### config.mk
export PLATFORM = asap7
export DESIGN_NAME = alien_march_ctrl_flat
export DESIGN_NICKNAME = d
export VERILOG_FILES = /design/src/rtl/alien_motion_pkg.sv /design/src/rtl/alien_march_ctrl_if.sv /design/src/rtl/alien_step_timer.sv /design/src/rtl/alien_march_ctrl.sv /design/src/flat_wrapper.sv
export SDC_FILE = /design/constraint.sdc
export NUM_CORES = 1
export LEC_CHECK = 0
export BUFFER_PORTS_ARGS = -buffer_cell BUFx2_ASAP7_75t_R
export CORE_MARGIN = 1.5
export CORE_UTILIZATION = 40
export CORNER = TC
export CTS_CLUSTER_SIZE = 12
export DETAILED_ROUTE_END_ITERATION = 8
export PLACE_DENSITY = 0.6
export SLEW_MARGIN = 0
export SYNTH_ARGS = -nofsm -noshare
export SYNTH_HDL_FRONTEND = slang
export SYNTH_HIERARCHICAL = 1
export SYNTH_MINIMUM_KEEP_SIZE = 0
export SYNTH_SLANG_ARGS = --single-unit
### constraint.sdc
# times in ps, capacitances in fF
create_clock -name clk -period 1715 [get_ports clk]
set_input_delay 257.25 -clock clk [delete_from_list [all_inputs] [get_ports clk]]
set_output_delay 257.25 -clock clk [all_outputs]
set_load 1 [all_outputs]
### src/rtl/alien_motion_pkg.sv
// Shared motion codes and march-state encoding for the alien, player and bullet motion blocks.
package alien_motion_pkg;

    typedef enum logic [1:0] {
        NO_MOTION = 2'd0,
        LEFT      = 2'd1,
        RIGHT     = 2'd2,
        DOWN      = 2'd3
    } motion_t;

    typedef enum logic [2:0] {
        ST_IDLE,
        ST_RIGHT,
        ST_LEFT,
        ST_DOWN,
        ST_LANDED
    } march_state_t;

    function automatic motion_t state_motion(input march_state_t s);
        case (s)
            ST_RIGHT: state_motion = RIGHT;
            ST_LEFT:  state_motion = LEFT;
            ST_DOWN:  state_motion = DOWN;
            default:  state_motion = NO_MOTION;
        endcase
    endfunction

endpackage

### src/rtl/alien_march_ctrl_if.sv
// Bounds/alive inputs and motion outputs between the formation logic and the march controller.
interface alien_march_ctrl_if #(
    parameter int COUNT_W = 6
) ();
    logic               enable;
    logic               canLeft;
    logic               canRight;
    logic               canDown;
    logic [COUNT_W-1:0] aliveCount;
    logic [1:0]         Motion;
    logic               step;
    logic               landed;

    // master: formation bounds side; slave: march controller
    modport master (
        output enable, canLeft, canRight, canDown, aliveCount,
        input  Motion, step, landed
    );

    modport slave (
        input  enable, canLeft, canRight, canDown, aliveCount,
        output Motion, step, landed
    );
endinterface

### src/rtl/alien_step_timer.sv
// Step tick generator; the period shrinks with each destroyed alien down to a floor.
module alien_step_timer #(
    parameter int PERIOD_W    = 16,
    parameter int COUNT_W     = 6,
    parameter int MAX_ALIVE   = 40,
    parameter int BASE_PERIOD = 50000,
    parameter int MIN_PERIOD  = 2000,
    parameter int PERIOD_STEP = 1000
) (
    input  logic               clk,
    input  logic               reset,
    input  logic               enable,
    input  logic [COUNT_W-1:0] aliveCount,
    output logic               tick
);
    localparam int PW = PERIOD_W + COUNT_W;

    logic [COUNT_W-1:0]  clamped;
    logic [COUNT_W-1:0]  killed;
    logic [PW-1:0]       dec;
    logic [PERIOD_W-1:0] period;
    logic [PERIOD_W-1:0] cnt;
    logic                run;

    always_comb begin
        clamped = (aliveCount > COUNT_W'(MAX_ALIVE)) ? COUNT_W'(MAX_ALIVE) : aliveCount;
        killed  = COUNT_W'(MAX_ALIVE) - clamped;
        dec     = PW'(killed) * PW'(PERIOD_STEP);
        if (dec >= PW'(BASE_PERIOD - MIN_PERIOD))
            period = PERIOD_W'(MIN_PERIOD);
        else
            period = PERIOD_W'(BASE_PERIOD) - dec[PERIOD_W-1:0];
    end

    // >= rather than == so a period that shrinks past the count ticks immediately
    assign run  = enable && (aliveCount != '0);
    assign tick = run && (cnt >= period - PERIOD_W'(1));

    always_ff @(posedge clk or posedge reset) begin
        if (reset)
            cnt <= '0;
        else if (tick)
            cnt <= '0;
        else if (run)
            cnt <= cnt + PERIOD_W'(1);
    end

endmodule

### src/rtl/alien_march_ctrl.sv
// Alien formation march FSM: right/left zig-zag with multi-row descent and sticky landing.
module alien_march_ctrl
    import alien_motion_pkg::*;
#(
    parameter int DOWN_STEPS  = 2,
    parameter int PERIOD_W    = 16,
    parameter int COUNT_W     = 6,
    parameter int MAX_ALIVE   = 40,
    parameter int BASE_PERIOD = 50000,
    parameter int MIN_PERIOD  = 2000,
    parameter int PERIOD_STEP = 1000
) (
    input  logic               clk,
    input  logic               reset,
    alien_march_ctrl_if.slave  bus
);
    localparam int DC_W = (DOWN_STEPS > 1) ? $clog2(DOWN_STEPS) : 1;
    localparam logic [DC_W-1:0] DC_LAST = DC_W'(DOWN_STEPS - 1);

    logic            tick;
    march_state_t    state, state_nx;
    motion_t         dir, dir_nx;
    logic [DC_W-1:0] dcnt, dcnt_nx;
    motion_t         motion_q, motion_nx;
    logic            step_q, step_nx;
    logic            landed_q, landed_nx;

    alien_step_timer #(
        .PERIOD_W    (PERIOD_W),
        .COUNT_W     (COUNT_W),
        .MAX_ALIVE   (MAX_ALIVE),
        .BASE_PERIOD (BASE_PERIOD),
        .MIN_PERIOD  (MIN_PERIOD),
        .PERIOD_STEP (PERIOD_STEP)
    ) u_timer (
        .clk        (clk),
        .reset      (reset),
        .enable     (bus.enable),
        .aliveCount (bus.aliveCount),
        .tick       (tick)
    );

    always_ff @(posedge clk or posedge reset) begin
        if (reset) begin
            state    <= ST_IDLE;
            dir      <= RIGHT;
            dcnt     <= '0;
            motion_q <= NO_MOTION;
            step_q   <= 1'b0;
            landed_q <= 1'b0;
        end else begin
            state    <= state_nx;
            dir      <= dir_nx;
            dcnt     <= dcnt_nx;
            motion_q <= motion_nx;
            step_q   <= step_nx;
            landed_q <= landed_nx;
        end
    end

    always_comb begin
        state_nx = state;
        dir_nx   = dir;
        dcnt_nx  = dcnt;
        if (tick) begin
            case (state)
                ST_IDLE: begin
                    if (bus.canRight)      state_nx = ST_RIGHT;
                    else if (bus.canLeft)  state_nx = ST_LEFT;
                    else if (bus.canDown) begin
                        state_nx = ST_DOWN;
                        dir_nx   = RIGHT;
                        dcnt_nx  = '0;
                    end else               state_nx = ST_LANDED;
                end
                ST_RIGHT: begin
                    if (bus.canRight)      state_nx = ST_RIGHT;
                    else if (bus.canDown) begin
                        state_nx = ST_DOWN;
                        dir_nx   = RIGHT;
                        dcnt_nx  = '0;
                    end else               state_nx = ST_LANDED;
                end
                ST_LEFT: begin
                    if (bus.canLeft)       state_nx = ST_LEFT;
                    else if (bus.canDown) begin
                        state_nx = ST_DOWN;
                        dir_nx   = LEFT;
                        dcnt_nx  = '0;
                    end else               state_nx = ST_LANDED;
                end
                ST_DOWN: begin
                    if (dcnt != DC_LAST) begin
                        if (bus.canDown)   dcnt_nx  = dcnt + DC_W'(1);
                        else               state_nx = ST_LANDED;
                    end else if (dir == RIGHT) begin
                        // reverse first, fall back to the previous heading
                        if (bus.canLeft)       state_nx = ST_LEFT;
                        else if (bus.canRight) state_nx = ST_RIGHT;
                        else                   state_nx = ST_IDLE;
                    end else begin
                        if (bus.canRight)      state_nx = ST_RIGHT;
                        else if (bus.canLeft)  state_nx = ST_LEFT;
                        else                   state_nx = ST_IDLE;
                    end
                end
                ST_LANDED: state_nx = ST_LANDED;
                default:   state_nx = ST_IDLE;
            endcase
        end
    end

    // ticks keep coming in LANDED but produce no further pulses
    always_comb begin
        motion_nx = motion_q;
        step_nx   = 1'b0;
        landed_nx = landed_q;
        if (tick && state != ST_LANDED) begin
            step_nx   = 1'b1;
            motion_nx = state_motion(state_nx);
            landed_nx = (state_nx == ST_LANDED);
        end
    end

    assign bus.Motion = motion_q;
    assign bus.step   = step_q;
    assign bus.landed = landed_q;

endmodule

### src/flat_wrapper.sv
// flat-port wrapper written by rule: the top's interface ports become plain ports
module alien_march_ctrl_flat import alien_motion_pkg::*;
#(
    parameter int DOWN_STEPS  = 2,
    parameter int PERIOD_W    = 16,
    parameter int COUNT_W     = 6,
    parameter int MAX_ALIVE   = 40,
    parameter int BASE_PERIOD = 50000,
    parameter int MIN_PERIOD  = 2000,
    parameter int PERIOD_STEP = 1000
)
  (clk, reset, bus_enable, bus_canLeft, bus_canRight, bus_canDown, bus_aliveCount, bus_Motion, bus_step, bus_landed);
  alien_march_ctrl_if #(.COUNT_W(COUNT_W)) bus_i ();
  input  logic clk;
  input  logic reset;
  input wire logic [$bits(bus_i.enable)-1:0] bus_enable;
  input wire logic [$bits(bus_i.canLeft)-1:0] bus_canLeft;
  input wire logic [$bits(bus_i.canRight)-1:0] bus_canRight;
  input wire logic [$bits(bus_i.canDown)-1:0] bus_canDown;
  input wire logic [$bits(bus_i.aliveCount)-1:0] bus_aliveCount;
  output wire logic [$bits(bus_i.Motion)-1:0] bus_Motion;
  output wire logic [$bits(bus_i.step)-1:0] bus_step;
  output wire logic [$bits(bus_i.landed)-1:0] bus_landed;
  assign bus_i.enable = bus_enable;
  assign bus_i.canLeft = bus_canLeft;
  assign bus_i.canRight = bus_canRight;
  assign bus_i.canDown = bus_canDown;
  assign bus_i.aliveCount = bus_aliveCount;
  assign bus_Motion = bus_i.Motion;
  assign bus_step = bus_i.step;
  assign bus_landed = bus_i.landed;
  alien_march_ctrl #(.DOWN_STEPS(DOWN_STEPS), .PERIOD_W(PERIOD_W), .COUNT_W(COUNT_W), .MAX_ALIVE(MAX_ALIVE), .BASE_PERIOD(BASE_PERIOD), .MIN_PERIOD(MIN_PERIOD), .PERIOD_STEP(PERIOD_STEP)) u_core (.clk(clk), .reset(reset), .bus(bus_i));
endmodule
==> impl_metrics.env, run 1 <==
export IMPL_grt_start_max_net_pins=23
export IMPL_clock_latency_ps=52
export IMPL_rr_endpoint="u_core/dir[0]"
export IMPL_cts_resized=0
export IMPL_final_max_slew_viol_count=0
export IMPL_yosys_warnings=34
export IMPL_setup_violations=0
export IMPL_fin_cells=446
export IMPL_n_fill_cell=580
export IMPL_worstSetupPathType="input pin to flop"
export IMPL_num_vias=3205
export IMPL_hold_depth=1
export IMPL_hpwl_um=619
export IMPL_async_flop_share_pct=100
export IMPL_finalWirelength_um=794
export IMPL_max_slew_margin_pct=47.1
export IMPL_worstHoldEndpoint="u_core/dir[1]"
export IMPL_stdcell_area_um2=45.8
export IMPL_grt_pass1_wl_mm=1.31
export IMPL_die_w_um=13.4
export IMPL_fin_util_pct=43.1
export IMPL_postCtsHoldBufs=0
export IMPL_r2r_setup_slack_ps=1094
export IMPL_worst_slew_pin_slew_ps=169
export IMPL_timing_fmax_ghz=0.854
export IMPL_io_pins=16
export IMPL_leakage_nw=30.9
export IMPL_dieArea_um2=179
export IMPL_path_clk_slew_ps=44
export IMPL_grt_usage_pct=5.24
export IMPL_cap_viol_max_count=0
export IMPL_end_kind="flop"
export IMPL_die_h_um=13.4
export IMPL_p_per_area_nw_per_um2=2170
export IMPL_drt_initial_drc_count=137
export IMPL_place_area_um2=45.5
export IMPL_setup_slack_ps=544
export IMPL_drc_errors=0
export IMPL_rsz0062_at_grt="false"
export IMPL_ys_seq_area_share_pct=22.8
export IMPL_syn_inst=348
export IMPL_start_util_pct=40.6
export IMPL_place_ws_ps=497
export IMPL_hold_path_class="flop to flop"
export IMPL_ant_nets=0
export IMPL_gp_congestion=0.544
export IMPL_yosys_top_cells_area="DFFASRHQNx1 23%, AO21x1 6.3%, NAND2x1 5.3%"
export IMPL_syn_mean_instance_area_um2=0.124
export IMPL_synth_seq_cells=26
export IMPL_yosysUniqueCellTypes=41
export IMPL_grt_pass1_vias=2861
export IMPL_grt_overflow_total=0
export IMPL_timing_setup_tns_ps=0
export IMPL_crit_fanout=22
export IMPL_port_buffers=15
export IMPL_yosys_area_top_type_share_pct=22.8
export IMPL_crit_arrival_ps=1207
export IMPL_nets=389
export IMPL_outcome="finished clean"
export IMPL_rows=38
export IMPL_min_delay_start="u_core/dir[1]"
export IMPL_wl_per_cell_um=1.78
export IMPL_r2r_start="u_core/u_timer/cnt[0]"
export IMPL_final_layout_size_suffix_gt1_share_pct=30.3
export IMPL_cp_start_kind="input pin"
export IMPL_cts_root_buffer="BUFx2"
export IMPL_syn_area_um2=43.1
export IMPL_hold_viol_final=0
export IMPL_ir_worst_vdd_mv=0.930
export IMPL_multiInputGateArea_um2=29.5
export IMPL_cts_tree="built"
export IMPL_finalPower_mw=0.0996
export IMPL_syn_to_final_growth_pct=6.22
export IMPL_seqCellArea_um2=9.86
export IMPL_cts_max_level=1
export IMPL_final_min_clock_period_ps=1171
export IMPL_cts_buffers=3
export IMPL_worst_hold_slack_ps=62.4
export IMPL_finClkSkew_ps=6.58
export IMPL_period_share_pct=68.3
export IMPL_cts_buffer_depth=2
export IMPL_r2r_cells=15
export IMPL_required_ps=1751
export IMPL_clock_sinks=26
export IMPL_n_antenna_cell=0
export IMPL_placed_cells=442
export IMPL_post_cts_repair_setup_buffers=0
export IMPL_synth_largest_area_cell="DFFASRHQNx1"
export IMPL_synthFlopType="DFFASRHQNx1"
export IMPL_viasPerCell=7.19
export IMPL_first_pass_iters=3
export IMPL_core_um2=106
## layout by cell type, fill, tap and decap left out, types with 6 or more instances in the layout
master       instances
OA211x2             10
DFFASRHQNx1         26
AND3x1              14
OAI21x1              9
NAND2x1             26
NOR2x1              12
NAND3x1              6
AO22x1               6
AND2x2              19
AO21x1              31
FAx1                 6
TIEHIx1             26
AOI21x1              6
OA21x2              11
OR2x2               10
BUFx2               18
AND3x4               7
OR3x1               23
XNOR2x2             13
INVx1               36
AO32x1               9
## critical path, cell delays in order
cell and delay (ps):
BUFx2 49, INVx1 78, AND2x2 46, XNOR2x2 31
FAx1 129, INVx1 28, AO21x1 25, FAx1 80
AND2x2 39, AO32x1 29, AO22x1 28, AO22x1 27
OA222x2 29, OA222x2 29, AO21x1 26, OA221x2 38
AO211x2 52, INVx1 44, INVx1 27, OR5x1 61
NOR2x1 23, AO21x2 21
## cell type report
type	instances	share of cell area, %
flip-flops and latches	26	21.5
inverters	38	3.69
multi-input cells	261	64.5
clock buffers	3	0.477
well taps	76	4.84
repair buffers	15	2.39
clock inverters	1	0.159
tie cells	26	2.48
## layer usage
metal | GRT usage [%] | part of all wire (%) | wire length [µm] | up-vias
M5 | 0.749 | 1.0 | 8 | 0
M3 | 10.6 | 50 | 395 | 134
M4 | 0.773 | 5.7 | 45 | 6
M6 | 0 | 0 | 0 | 0
M1 | - | - | - | 1242
M2 | 13.1 | 43 | 345 | 1823
M7 | 0 | 0 | 0 | -
## flip-flops by register name, summed over array words and instances, names as in the netlist
name,count
u_core/bus.Motion,2
u_core/bus.landed,1
u_core/bus.step,1
u_core/dcnt,1
u_core/u_timer/cnt,16
u_core/state,3
u_core/dir,2
## cell usage after synthesis, types with 3 or more instances
cell type	instances
OR2x2	10
AO221x1	3
OR3x1	23
AOI21x1	6
AND2x2	19
OA211x2	10
AND3x4	7
DFFASRHQNx1	26
OA21x2	11
NAND3x1	6
AND3x1	14
BUFx6f	5
AO22x1	6
NAND2x1	26
XNOR2x2	13
INVx1	36
FAx1	6
OR5x1	5
AND4x1	5
NOR2x1	12
OR4x1	4
XOR2x2	4
MAJx2	5
BUFx3	5
AO32x1	9
OA222x2	3
AO21x1	31
OAI21x1	9
BUFx2	11
## how the worst max path moves through the flow
stage                       from       endpoint  slack (ps)  depth (start not counted)
3_5_place_dp   bus_aliveCount[5]  u_core/dir[0]         497                         22
4_1_cts        bus_aliveCount[5]  u_core/dir[0]         549                         22
5_1_grt        bus_aliveCount[5]  u_core/dir[0]         513                         22
3_3_place_gp   bus_aliveCount[5]  u_core/dir[0]         514                         22
2_1_floorplan  bus_aliveCount[0]  u_core/dir[0]         582                         27
6_report       bus_aliveCount[5]  u_core/dir[0]         544                         22
## cells by family after synthesis
| group | after synthesis | share of synthesized area [%] |
|---|---|---|
| XOR/XNOR | 17 | 6.32 |
| flip-flops | 26 | 22.8 |
| AO/OA/AOI/OAI | 99 | 26.8 |
| adder cells (fa/ha/maj) | 11 | 4.36 |
| other | 2 | 0.203 |
| buffers and inverters | 59 | 8.48 |
| AND/OR/NAND/NOR | 134 | 31.0 |
## where the power goes
group	internal (mW)	total, mW	switching (mW)
registers	0.0251	0.0349	0.00981
logic	0.0317	0.0570	0.0252
clock network	0.00208	0.00768	0.00560
(Power assumes the default switching activity.)
==> inputs of run 2 (changes only) <==
==> constraint.sdc (replaced) <==
# times in ps, capacitances in fF
create_clock -name clk -period 1135 [get_ports clk]
set_input_delay 170.25 -clock clk [delete_from_list [all_inputs] [get_ports clk]]
set_output_delay 170.25 -clock clk [all_outputs]
set_load 1 [all_outputs]
==> run 2 against run 1 <==
Effect of this change:
- non-clock buffer count grew 4
- via count grew 0.31%
- worst hold slack lost 1.8 ps
- critical path depth grew 1
- register-to-register slack lost 570 ps
- first-iteration DRC count shrank 47%
- combinational power grew 52%
- routed wire length grew 0.76%
- power grew 52%
- sequential share of layout area shrank 0.16 points
- clock power grew 51%
- largest power group unchanged
==> impl_metrics.env, run 2 (synthesis results as in run 1) <==
export IMPL_rows=38
export IMPL_grt_start_max_net_pins=23
export IMPL_seqCellArea_um2=9.86
export IMPL_crit_fanout=18
export IMPL_cts_tree="built"
export IMPL_outcome="finished clean"
export IMPL_port_buffers=15
export IMPL_r2r_setup_slack_ps=522
export IMPL_wl_m4_um=53
export IMPL_rr_endpoint="u_core/dir[0]"
export IMPL_syn_to_final_growth_pct=7.03
export IMPL_timing_setup_tns_ps=0
export IMPL_r2r_start="u_core/u_timer/cnt[0]"
export IMPL_cts_root_buffer="BUFx2"
export IMPL_crit_chain="BUFx2 > INVx2 > AND3x1 > OA21x2 > XNOR2x2 > FAx1 > INVx1 > AO21x1 > FAx1 > AND2x2 > AO32x1 > AO22x1 > AO22x1 > OA222x2 > OA222x2 > AO21x1 > OA221x2 > AO211x2 > INVx1 > INVx1 > OR5x1 > NOR2x1 > AO21x2"
export IMPL_io_pins=16
export IMPL_wl_per_cell_um=1.78
export IMPL_finalPower_mw=0.151
export IMPL_timing_fmax_ghz=0.931
export IMPL_hold_depth=1
export IMPL_start_util_pct=40.6
export IMPL_multiInputGateArea_um2=29.5
export IMPL_grt_overflow_total=0
export IMPL_n_fill_cell=546
export IMPL_worstSetupPathType="input pin to flop"
export IMPL_required_ps=1170
export IMPL_final_layout_size_suffix_gt1_share_pct=31.0
export IMPL_hpwl_um=632
export IMPL_place_ws_ps=16.5
export IMPL_post_cts_repair_setup_buffers=0
export IMPL_end_kind="flop"
export IMPL_m2_length_um=324
export IMPL_clkPwrFrac_pct=7.7
export IMPL_cpPeakStageDelay_ps=130
export IMPL_cts_buffer_depth=2
export IMPL_m3_length_um=411
export IMPL_cp_start_kind="input pin"
export IMPL_comb_power_share_pct=57.4
export IMPL_final_common_cell="INVx1"
export IMPL_first_pass_iters=3
export IMPL_worstHoldEndpoint="u_core/dir[1]"
export IMPL_p_seq_share_pct=34.9
export IMPL_dieArea_um2=179
export IMPL_viasPerCell=7.14
export IMPL_final_min_clock_period_ps=1074
export IMPL_clock_latency_ps=54
export IMPL_largest_reg_flops=16
export IMPL_clock_sinks=26
export IMPL_cts_max_level=1
export IMPL_final_max_slew_viol_count=0
export IMPL_crit_slowest_cell="FAx1"
export IMPL_r2r_cells=15
export IMPL_cap_viol_max_count=0
export IMPL_layout_common_cells="36 x INVx1, 31 x AO21x1, 26 x NAND2x1, 26 x DFFASRHQNx1, 26 x TIEHIx1"
export IMPL_top_register="u_core/u_timer/cnt"
export IMPL_p_switching_mw=0.0618
export IMPL_max_slew_margin_pct=45.8
export IMPL_hold_viol_final=0
export IMPL_grt_pass1_wl_mm=1.32
export IMPL_postCtsHoldBufs=0
export IMPL_ant_nets=0
export IMPL_cts_buffers=3
export IMPL_p_per_area_nw_per_um2=3280
export IMPL_core_um2=106
export IMPL_finalWirelength_um=800
export IMPL_setup_violations=0
export IMPL_ir_worst_vdd_mv=1.46
export IMPL_n_antenna_cell=0
export IMPL_drc_errors=0
export IMPL_setup_slack_ps=61.1
export IMPL_path_common_cell="INVx1"
export IMPL_leakage_nw=31.4
export IMPL_grt_usage_pct=5.35
export IMPL_gp_congestion=0.544
export IMPL_top_regs="u_core/u_timer/cnt x16, u_core/state x3"
export IMPL_period_share_pct=94.6
export IMPL_die_w_um=13.4
export IMPL_min_delay_start="u_core/dir[1]"
export IMPL_fin_util_pct=43.4
export IMPL_worst_hold_slack_ps=60.6
export IMPL_rsz0062_at_grt="false"
export IMPL_cts_resized=0
export IMPL_path_clk_slew_ps=42
export IMPL_crit_arrival_ps=1108
export IMPL_die_h_um=13.4
export IMPL_finClkSkew_ps=8.65
export IMPL_hold_path_class="flop to flop"
export IMPL_nets=393
export IMPL_power_switching_share_pct=40.8
export IMPL_drt_initial_drc_count=72
export IMPL_worst_slew_pin_slew_ps=174
export IMPL_intPower_mw=0.0896
export IMPL_grt_pass1_vias=2907
export IMPL_num_vias=3215
-- run 2: routing by layer --
| layer | GRT usage, % | share of wire [%] | up-vias |
|---|---|---|---|
| M5 | 0.862 | 1.1 | 0 |
| M2 | 12.7 | 41 | 1813 |
| M3 | 11.3 | 51 | 145 |
| M4 | 0.817 | 6.6 | 8 |
| M1 | - | - | 1249 |
| M6 | 0 | 0 | 0 |
| M7 | 0 | 0 | - |
-- run 2: critical path: cells and delay by family --
| kind | cells | cell delay (ps) |
|---|---|---|
| XOR/XNOR | 1 | 40 |
| AO/OA/AOI/OAI | 11 | 337 |
| buffers and inverters | 5 | 178 |
| AND/OR/NAND/NOR | 4 | 164 |
| adder cells (fa/ha/maj) | 2 | 212 |
-- run 2: area by class of cell --
cell class | instances | share of cell area (%)
Tie cell | 26 | 2.46
Inverter | 38 | 3.66
Timing Repair Buffer | 19 | 3.13
Sequential cell | 26 | 21.3
Clock buffer | 3 | 0.474
Clock inverter | 1 | 0.158
Multi-Input combinational cell | 261 | 64.0
Tap cell | 76 | 4.80
-- run 2: worst max path at each step --
stage	start	endpoint	slack (ps)	cells past startpoint
6_report	bus_aliveCount[2]	u_core/dir[0]	61	23
5_1_grt	bus_aliveCount[2]	u_core/dir[0]	36	23
4_1_cts	bus_aliveCount[2]	u_core/dir[0]	69	23
3_5_place_dp	bus_aliveCount[2]	u_core/dir[0]	16	23
3_3_place_gp	bus_aliveCount[2]	u_core/dir[0]	33	23
2_1_floorplan	bus_aliveCount[0]	u_core/dir[0]	89	27
-- run 2: per-stage QoR --
stage / instances / area [µm²]
final: 450 / 46.2
after global routing: 450 / 46.2
after CTS: 450 / 46.2
after detailed placement: 446 / 45.9
after global placement: 446 / 45.9
after floorplan: 372 / 44.2
-- run 2: power by group through the flow --
stage / Clock (mW) / Combinational, mW / Sequential, mW
finish: 0.0116 / 0.0869 / 0.0528
global route: 0.0126 / 0.0909 / 0.0539
CTS: 0.0118 / 0.0870 / 0.0529
detailed placement: 0 / 0.0869 / 0.0539
global placement: 0 / 0.0865 / 0.0537
floorplan: 0 / 0.0841 / 0.0493
==> inputs of run 3 (changes only) <==
--- a/config.mk
+++ b/config.mk
@@ -7,12 +7,12 @@
 export LEC_CHECK = 0
 export BUFFER_PORTS_ARGS = -buffer_cell BUFx2_ASAP7_75t_R
 export CORE_MARGIN = 1.5
-export CORE_UTILIZATION = 40
+export CORE_UTILIZATION = 55
 export CORNER = TC
 export CTS_CLUSTER_SIZE = 12
 export DETAILED_ROUTE_END_ITERATION = 8
-export PLACE_DENSITY = 0.6
-export SLEW_MARGIN = 0
+export PLACE_DENSITY = 0.77
+export SLEW_MARGIN = 10
 export SYNTH_ARGS = -nofsm -noshare
 export SYNTH_HDL_FRONTEND = slang
 export SYNTH_HIERARCHICAL = 1
==> constraint.sdc (replaced) <==
# times in ps, capacitances in fF
create_clock -name clk -period 1040 [get_ports clk]
set_input_delay 156 -clock clk [delete_from_list [all_inputs] [get_ports clk]]
set_output_delay 156 -clock clk [all_outputs]
set_load 1 [all_outputs]
==> run 3 against run 2 <==
Effect of this change:
- clock skew decreased by 2.8 ps
- non-clock buffer count unchanged
- die area down 22%
- combinational power up 10%
- sequential power up 9.5%
- routed wire length down 4.3%
- sequential share of layout area grew 0.16 points
- power rose by 9.7%
- critical path depth stayed put
- worst setup slack gained 44 ps
- critical endpoint unchanged
- highest routed layer unchanged
==> impl_metrics.env, run 3 (synthesis results as in run 1) <==
export IMPL_timing_setup_tns_ps=0
export IMPL_clkPwrFrac_pct=7.6
export IMPL_grt_start_max_net_pins=23
export IMPL_drc_errors=0
export IMPL_dieArea_um2=141
export IMPL_critPathBufInv=5
export IMPL_intPower_mw=0.0981
export IMPL_cts_max_level=1
export IMPL_crit_arrival_ps=971
export IMPL_cts_tree="built"
export IMPL_cp_top_family="compound AO/OA/AOI/OAI gates"
export IMPL_comb_power_share_pct=57.6
export IMPL_cts_resized=0
export IMPL_rows=32
export IMPL_setup_violations=0
export IMPL_cts_root_buffer="BUFx2"
export IMPL_p_seq_share_pct=34.8
export IMPL_p_per_area_nw_per_um2=3620
export IMPL_max_slew_margin_pct=56.5
export IMPL_required_ps=1076
export IMPL_post_cts_repair_setup_buffers=0
export IMPL_start_util_pct=56.7
export IMPL_path_common_cell="INVx1"
export IMPL_fin_util_pct=60.3
export IMPL_final_layout_size_suffix_gt1_share_pct=31.0
export IMPL_first_pass_iters=3
export IMPL_cpPeakStageDelay_ps=85
export IMPL_crit_start="bus_aliveCount[1]"
export IMPL_top_register="u_core/u_timer/cnt"
export IMPL_syn_to_final_growth_pct=6.22
export IMPL_stdcell_area_um2=45.8
export IMPL_leakage_nw=31.5
export IMPL_viasPerCell=7.49
export IMPL_crit_fanout=19
export IMPL_finClkSkew_ps=5.83
export IMPL_grt_overflow_total=0
export IMPL_finalWirelength_um=766
export IMPL_rsz0062_at_grt="false"
export IMPL_clock_sinks=26
export IMPL_grt_pass1_vias=2935
export IMPL_cap_viol_max_count=0
export IMPL_n_antenna_cell=0
export IMPL_layout_common_cells="36 x INVx1, 31 x AO21x1, 26 x NAND2x1, 26 x DFFASRHQNx1, 26 x TIEHIx1"
export IMPL_port_buffers=15
export IMPL_largest_reg_flops=16
export IMPL_outcome="finished clean"
export IMPL_crit_slowest_cell="FAx1"
export IMPL_io_pins=16
export IMPL_hpwl_um=605
export IMPL_nets=393
export IMPL_drt_initial_drc_count=78
export IMPL_gp_congestion=0.564
export IMPL_grt_pass1_wl_mm=1.29
export IMPL_hold_path_class="flop to flop"
export IMPL_clock_latency_ps=52
export IMPL_die_h_um=11.9
export IMPL_cp_start_kind="input pin"
export IMPL_cts_buffer_depth=2
export IMPL_power_switching_share_pct=40.9
export IMPL_core_um2=76.0
export IMPL_end_kind="flop"
export IMPL_worst_slew_pin_slew_ps=139
export IMPL_r2r_start="u_core/u_timer/cnt[0]"
export IMPL_min_delay_start="u_core/dir[1]"
export IMPL_final_min_clock_period_ps=935
export IMPL_postCtsHoldBufs=0
export IMPL_timing_fmax_ghz=1.07
export IMPL_wl_per_cell_um=1.75
export IMPL_num_vias=3279
export IMPL_final_max_slew_viol_count=0
export IMPL_period_share_pct=89.9
export IMPL_worstSetupPathType="input pin to flop"
export IMPL_place_area_um2=45.5
export IMPL_p_switching_mw=0.0679
export IMPL_die_w_um=11.9
export IMPL_ir_worst_vdd_mv=1.04
export IMPL_cts_buffers=3
export IMPL_path_clk_slew_ps=44
export IMPL_hold_viol_final=0
export IMPL_grt_usage_pct=6.69
export IMPL_n_fill_cell=396
export IMPL_top_regs="u_core/u_timer/cnt x16, u_core/state x3"
export IMPL_ant_nets=0
export IMPL_final_common_cell="INVx1"
export IMPL_crit_chain="BUFx2 > INVx2 > AND3x1 > OA21x2 > XNOR2x2 > FAx1 > INVx1 > AO21x1 > FAx1 > AND2x2 > AO32x1 > AO22x1 > AO22x1 > OA222x2 > OA222x2 > AO21x1 > OA221x2 > AO211x2 > INVx1 > INVx1 > OR5x1 > NOR2x1 > AO21x2"
-- run 3: cell type report --
class | count | area, µm² | area share, %
Sequential cell | 26 | 9.86 | 21.5
Inverter | 38 | 1.69 | 3.69
Timing Repair Buffer | 19 | 1.44 | 3.15
Clock buffer | 3 | 0.219 | 0.477
Tap cell | 64 | 1.87 | 4.07
Multi-Input combinational cell | 261 | 29.5 | 64.5
Tie cell | 26 | 1.14 | 2.48
Clock inverter | 1 | 0.0729 | 0.159
-- run 3: power by group through the flow --
stage	sequential [mW]	combinational, mW	clock [mW]
2_1_floorplan	0.0538	0.0918	0
5_1_grt	0.0590	0.0997	0.0136
3_5_place_dp	0.0588	0.0950	0
4_1_cts	0.0577	0.0953	0.0128
3_3_place_gp	0.0586	0.0941	0
6_report	0.0578	0.0956	0.0127
-- run 3: worst paths after layout --
check,to,slack (ps),cells after the start
setup / recovery,u_core/dir[0],105,23
hold / removal,u_core/dir[1],60,1
setup reg to reg,u_core/dir[0],470,15
hold reg to reg,u_core/dir[1],60,1
max in group asynchronous,u_core/dir[1],872,2
min in group asynchronous,u_core/bus.step,115,2
-- run 3: routing by layer --
layer / routed length, µm / track usage [%] / vias up
M3: 375 / 13.4 / 227
M4: 82 / 1.10 / 13
M2: 295 / 16.7 / 1790
M7: 0 / 0 / -
M6: 0 / 0 / 0
M5: 13 / 1.13 / 0
M1: - / - / 1249
-- run 3: metrics by stage --
| step | power (mW) | setup slack [ps] | instances | hold slack [ps] |
|---|---|---|---|---|
| CTS | 0.166 | 112 | 438 | 60.2 |
| detailed placement | 0.154 | 59.5 | 434 | 62.1 |
| global route | 0.172 | 79.0 | 438 | 62.5 |
| finish | 0.166 | 105 | 438 | 59.7 |
| floorplan | 0.146 | 8.27 | 372 | 58.2 |
| global placement | 0.153 | 74.4 | 434 | 61.4 |
